## src/rtl/serial_parity_tx.sv

```systemverilog
`default_nettype none
// ============================================================================
// Module      : serial_parity_tx
// Description : EN/I serial transmitter. Sends a word LSB-first, then a parity
//               bit, then a mandatory one-cycle EN-low gap. Optional macro
//               SERIAL_PARITY_TX_ERR_INJ_EN adds INJ to invert one frame's parity.
// Revision    : 1.0 - initial release
// ============================================================================
module serial_parity_tx #(
  parameter int DATA_W     = 8,
  parameter bit PARITY_ODD = 1'b0
) (
  input  logic              CLK,
  input  logic              RSTN,
  input  logic              LOAD,
`ifdef SERIAL_PARITY_TX_ERR_INJ_EN
  input  logic              INJ,
`endif
  input  logic [DATA_W-1:0] D,
  output logic              READY,
  output logic              EN,
  output logic              I,
  output logic              DONE
);

  localparam int CNT_W = $clog2(DATA_W + 1);
  localparam logic [CNT_W-1:0] LAST_BIT = CNT_W'(DATA_W - 1);

  typedef enum logic [1:0] {
    IDLE = 2'd0,
    DATA = 2'd1,
    PAR  = 2'd2,
    GAP  = 2'd3
  } state_t;

  state_t            state, state_nx;
  logic [DATA_W-1:0] shreg, shreg_nx;
  logic [CNT_W-1:0]  cnt, cnt_nx;
  logic              par, par_nx;
  logic              ready_nx, en_nx, i_nx, done_nx;
  logic              inj_bit;

`ifdef SERIAL_PARITY_TX_ERR_INJ_EN
  assign inj_bit = INJ;
`else
  assign inj_bit = 1'b0;
`endif

  // Outputs are computed for the next state and registered, so shreg holds
  // the bits still to be sent after the one currently on I.
  always_comb begin
    state_nx = state;
    shreg_nx = shreg;
    cnt_nx   = cnt;
    par_nx   = par;
    ready_nx = 1'b0;
    en_nx    = 1'b0;
    i_nx     = 1'b0;
    done_nx  = 1'b0;
    case (state)
      IDLE: begin
        if (LOAD) begin
          state_nx = DATA;
          shreg_nx = D >> 1;
          cnt_nx   = '0;
          par_nx   = (^D) ^ PARITY_ODD ^ inj_bit;
          en_nx    = 1'b1;
          i_nx     = D[0];
        end else begin
          ready_nx = 1'b1;
        end
      end
      DATA: begin
        shreg_nx = shreg >> 1;
        cnt_nx   = cnt + CNT_W'(1);
        en_nx    = 1'b1;
        if (cnt == LAST_BIT) begin
          state_nx = PAR;
          i_nx     = par;
        end else begin
          i_nx     = shreg[0];
        end
      end
      PAR: begin
        state_nx = GAP;
        done_nx  = 1'b1;
      end
      GAP: begin
        state_nx = IDLE;
        ready_nx = 1'b1;
        shreg_nx = '0;
        cnt_nx   = '0;
        par_nx   = 1'b0;
      end
      default: begin
        state_nx = IDLE;
        ready_nx = 1'b1;
      end
    endcase
  end

  always_ff @(posedge CLK or negedge RSTN) begin
    if (!RSTN) begin
      state <= IDLE;
      shreg <= '0;
      cnt   <= '0;
      par   <= 1'b0;
      READY <= 1'b1;
      EN    <= 1'b0;
      I     <= 1'b0;
      DONE  <= 1'b0;
    end else begin
      state <= state_nx;
      shreg <= shreg_nx;
      cnt   <= cnt_nx;
      par   <= par_nx;
      READY <= ready_nx;
      EN    <= en_nx;
      I     <= i_nx;
      DONE  <= done_nx;
    end
  end

endmodule
`default_nettype wire

```

## config.mk

```make
export PLATFORM = ihp-sg13g2
export DESIGN_NAME = serial_parity_tx
export DESIGN_NICKNAME = d
export VERILOG_FILES = /design/src/rtl/serial_parity_tx.sv
export SDC_FILE = /design/constraint.sdc
export NUM_CORES = 1
export LEC_CHECK = 0
export ABC_AREA = 1
export BUFFER_PORTS_ARGS = -buffer_cell sg13g2_buf_4
export CAP_MARGIN = 10
export CORE_AREA = 18 18 81 84
export DETAILED_ROUTE_END_ITERATION = 8
export DIE_AREA = 0 0 99 102
export HOLD_SLACK_MARGIN = 0.08
export MAX_ROUTING_LAYER = Metal4
export PLACE_DENSITY = 0.64
export SLEW_MARGIN = 20
export SYNTH_ARGS = -nofsm -noshare
export SYNTH_HDL_FRONTEND = slang
export SYNTH_SLANG_ARGS = --single-unit
```

## constraint.sdc

```tcl
create_clock -name CLK -period 0.9 [get_ports CLK]
set_clock_uncertainty 0.1 [all_clocks]
set_input_delay 0.09 -clock CLK [delete_from_list [all_inputs] [get_ports CLK]]
set_output_delay 0.09 -clock CLK [all_outputs]
set_load 0.1 [all_outputs]
```

==> results.sh <==
export IMPL_timing_final_crit_share_pct=97.9
export IMPL_ff_latch_area_um2=889
export IMPL_critical_path_class="reg2reg"
export IMPL_grtUsageTotal_pct=5.50
export IMPL_grt_setup_unrepaired="true"
export IMPL_grt_overflow=0
export IMPL_slew_violations=0
export IMPL_tightest_slew_ns=0.143
export IMPL_coreArea_um2=4010
export IMPL_wl_metal4_um=37
export IMPL_wl_per_cell_um=18.7
export IMPL_cp_data_arrival_time_ns=0.85
export IMPL_drt_wl_total_um=2670
export IMPL_vias=737
export IMPL_stdcell_area_um2=2170
export IMPL_diodes=0
export IMPL_initial_core_util_pct=41.1
export IMPL_power_density_nw_per_um2=1400
export IMPL_taps=0
export IMPL_grt_pass1_wl_um=4260
export IMPL_worst_setup_path_start_kind="flip-flop"
export IMPL_die_h_um=102
export IMPL_leakage_nw=130
export IMPL_layout_min_cycle_time_ns=0.881
export IMPL_setup_slack_ns=0.0188
export IMPL_num_fill_cells=223
export IMPL_outcome="completed"
export IMPL_post_route_drc_count=0
export IMPL_synth_cell_type_count=21
export IMPL_crit_reg2reg_launch="state[0]"
export IMPL_drt_iter0_markers=28
export IMPL_synth_seq_area_share_pct=53.5
export IMPL_startpoint="state[0]"
export IMPL_hold_viol=0
export IMPL_ir_drop_mv=8.54
export IMPL_worstPathRequired_ns=0.87
export IMPL_drv_fanout=0
export IMPL_fmax_ghz=1.13
export IMPL_die_area_um2=10100
export IMPL_cts_tree="built"
export IMPL_placed_area_um2=1900
export IMPL_dieWidth_um=99
export IMPL_syn_avg_cell_area_um2=16.3
export IMPL_clock_sinks=18
export IMPL_wl_metal2_um=1430
export IMPL_synth_seq_cells=18
export IMPL_rows=17
export IMPL_syn_area_um2=1650
export IMPL_root_buffer="buf_2"
export IMPL_fin_nets=154
export IMPL_multi_input_area_um2=639
export IMPL_final_util_pct=54.0
export IMPL_max_cap_violations=0
export IMPL_port_buffers=14
export IMPL_p_total_w=0.00302
export IMPL_crit_path_end_kind="flip-flop"
export IMPL_whs_ns=0.0856
export IMPL_wl_metal3_um=1200
export IMPL_maxSlewHeadroom_pct=94.3
export IMPL_ant_nets=0
export IMPL_via_per_inst=5.15
export IMPL_synth_fp_nets=112
export IMPL_clock_latency_ns=0.20
export IMPL_area_growth_pct=31.4
export IMPL_pin_count=15
export IMPL_hold_path_startpoint="LOAD"
export IMPL_gp_congestion=0.613
export IMPL_cp_max_fo=6
export IMPL_synthCells=101
export IMPL_setup_viol=0
export IMPL_yosysWarnings=1
export IMPL_place_ws_ns=-0.0349
export IMPL_path_clk_slew_ns=0.07
export IMPL_h_tree_depth=2
export IMPL_cts_max_path_buffers=2
export IMPL_dr_pass1_iters=4
export IMPL_grt_pass1_vias=767
export IMPL_drive_gt1_share_pct=27.3
export IMPL_hold_path_class="in2reg"
export IMPL_grt_antenna_before_repair=0
export IMPL_numCtsBuffers=5
export IMPL_grt_max_degree=9
export IMPL_dp_hpwl_um=2060
==> sequential cells by signal, summed over array words and instances, names as in the netlist <==
| signal | flops |
|---|---|
| state | 2 |
| DONE | 1 |
| EN | 1 |
| READY | 1 |
| par | 1 |
| I | 1 |
| shreg | 7 |
| cnt | 4 |
==> logic make-up (layout without fill, tap and decap cells) <==
kind of cell           count (synthesis)  count (layout)  share of synthesized area (%)
AND/OR/NAND/NOR                       36              36                           17.8
buffers and inverters                 17              59                           8.25
AO/OA/AOI/OAI                         21              21                           12.5
XOR/XNOR                               9               9                           7.92
flip-flops                            18              18                           53.5
==> Yosys cell counts, drive strengths merged <==
| cell type | instances | share of area [%] |
|---|---|---|
| dfrbpq | 18 | 53 |
| inv | 15 | 5.4 |
| nor2 | 15 | 6.8 |
| nand2 | 13 | 5.9 |
| a21oi | 12 | 6.9 |
| a22oi | 6 | 3.9 |
| xnor2 | 6 | 5.3 |
| o21ai | 3 | 1.7 |
| xor2 | 3 | 2.6 |
| buf | 2 | 2.9 |
| nand2b | 2 | 1.1 |
| nand3 | 2 | 1.1 |
| nor2b | 2 | 1.3 |
| nor3 | 2 | 1.5 |
==> report_power, final <==
part,internal (W),switching [W]
combinational,0.000434,0.000615
sequential,0.00156,0.000120
clock,0.000117,0.000176
==> layout make-up <==
cell class	count	area share [%]
clock buffer	5	2.09
clock inverter	2	0.503
timing repair buffer	37	22.8
multi-input combinational	66	29.5
inverter	15	4.10
sequential	18	41.0
==> what timing repair did <==
item | in CTS | in global routing
pin swaps | 0 | 3
setup endpoints to repair | 10 | 12
hold buffers | 9 | 1
resized for setup | 3 | 7
setup buffers | 0 | 2
endpoints found under the hold margin | 12 | 1
==> metal layers <==
| layer | part of all wire (%) | up-vias | track usage (%) |
|---|---|---|---|
| Metal1 | - | 420 | - |
| Metal2 | 54 | 305 | 9.54 |
| Metal3 | 45 | 12 | 6.65 |
| Metal4 | 1.4 | 0 | 0 |
| Metal5 | 0 | - | - |
==> critical path: stages, from the launching register on <==
cell and delay [ns]:
dfrbpq_2 0.25, inv_4 0.04, nor2_2 0.10, inv_1 0.08, nor2_2 0.09, nand2_1 0.07, nand3_1 0.04
==> final timing paths <==
| kind | to | slack (ns) | cells after the start |
|---|---|---|---|
| setup / recovery | I | 0.02 | 6 |
| hold / removal | shreg[0] | 0.09 | 4 |
| setup reg to reg | I | 0.02 | 6 |
| hold reg to reg | shreg[6] | 0.20 | 2 |
| max in group asynchronous | EN | 0.15 | 3 |
| min in group asynchronous | cnt[0] | 0.35 | 2 |
==> cells in the final DEF, fill, tap and decap left out <==
cell type / synthesis / final
inv_1: 13 / 15
buf_4: 0 / 15
dfrbpq_1: 18 / 14
nand2_1: 12 / 12
nor2_1: 14 / 12
a21oi_1: 11 / 11
buf_2: 0 / 10
dlygate4sd3_1: 0 / 10
a22oi_1: 6 / 6
xnor2_1: 6 / 6
buf_1: 0 / 6
dfrbpq_2: 0 / 4
nor2_2: 1 / 3
o21ai_1: 3 / 3
xor2_1: 3 / 3
nand3_1: 2 / 2
nand2b_1: 2 / 2
nor3_1: 1 / 1
inv_4: 1 / 1
nand2_2: 1 / 1
nor3_2: 1 / 1
a21oi_2: 1 / 1
inv_2: 1 / 1
nor2b_1: 1 / 1
nor2b_2: 1 / 1
buf_8: 2 / 1
==> through the flow <==
stage / TNS [ns] / std cells
after floorplan: 0 / 101
after global placement: -0.0164 / 124
after detailed placement: -0.0493 / 124
after CTS: 0 / 140
after global routing: -0.142 / 143
final: 0 / 143
(Power assumes the default switching activity.)
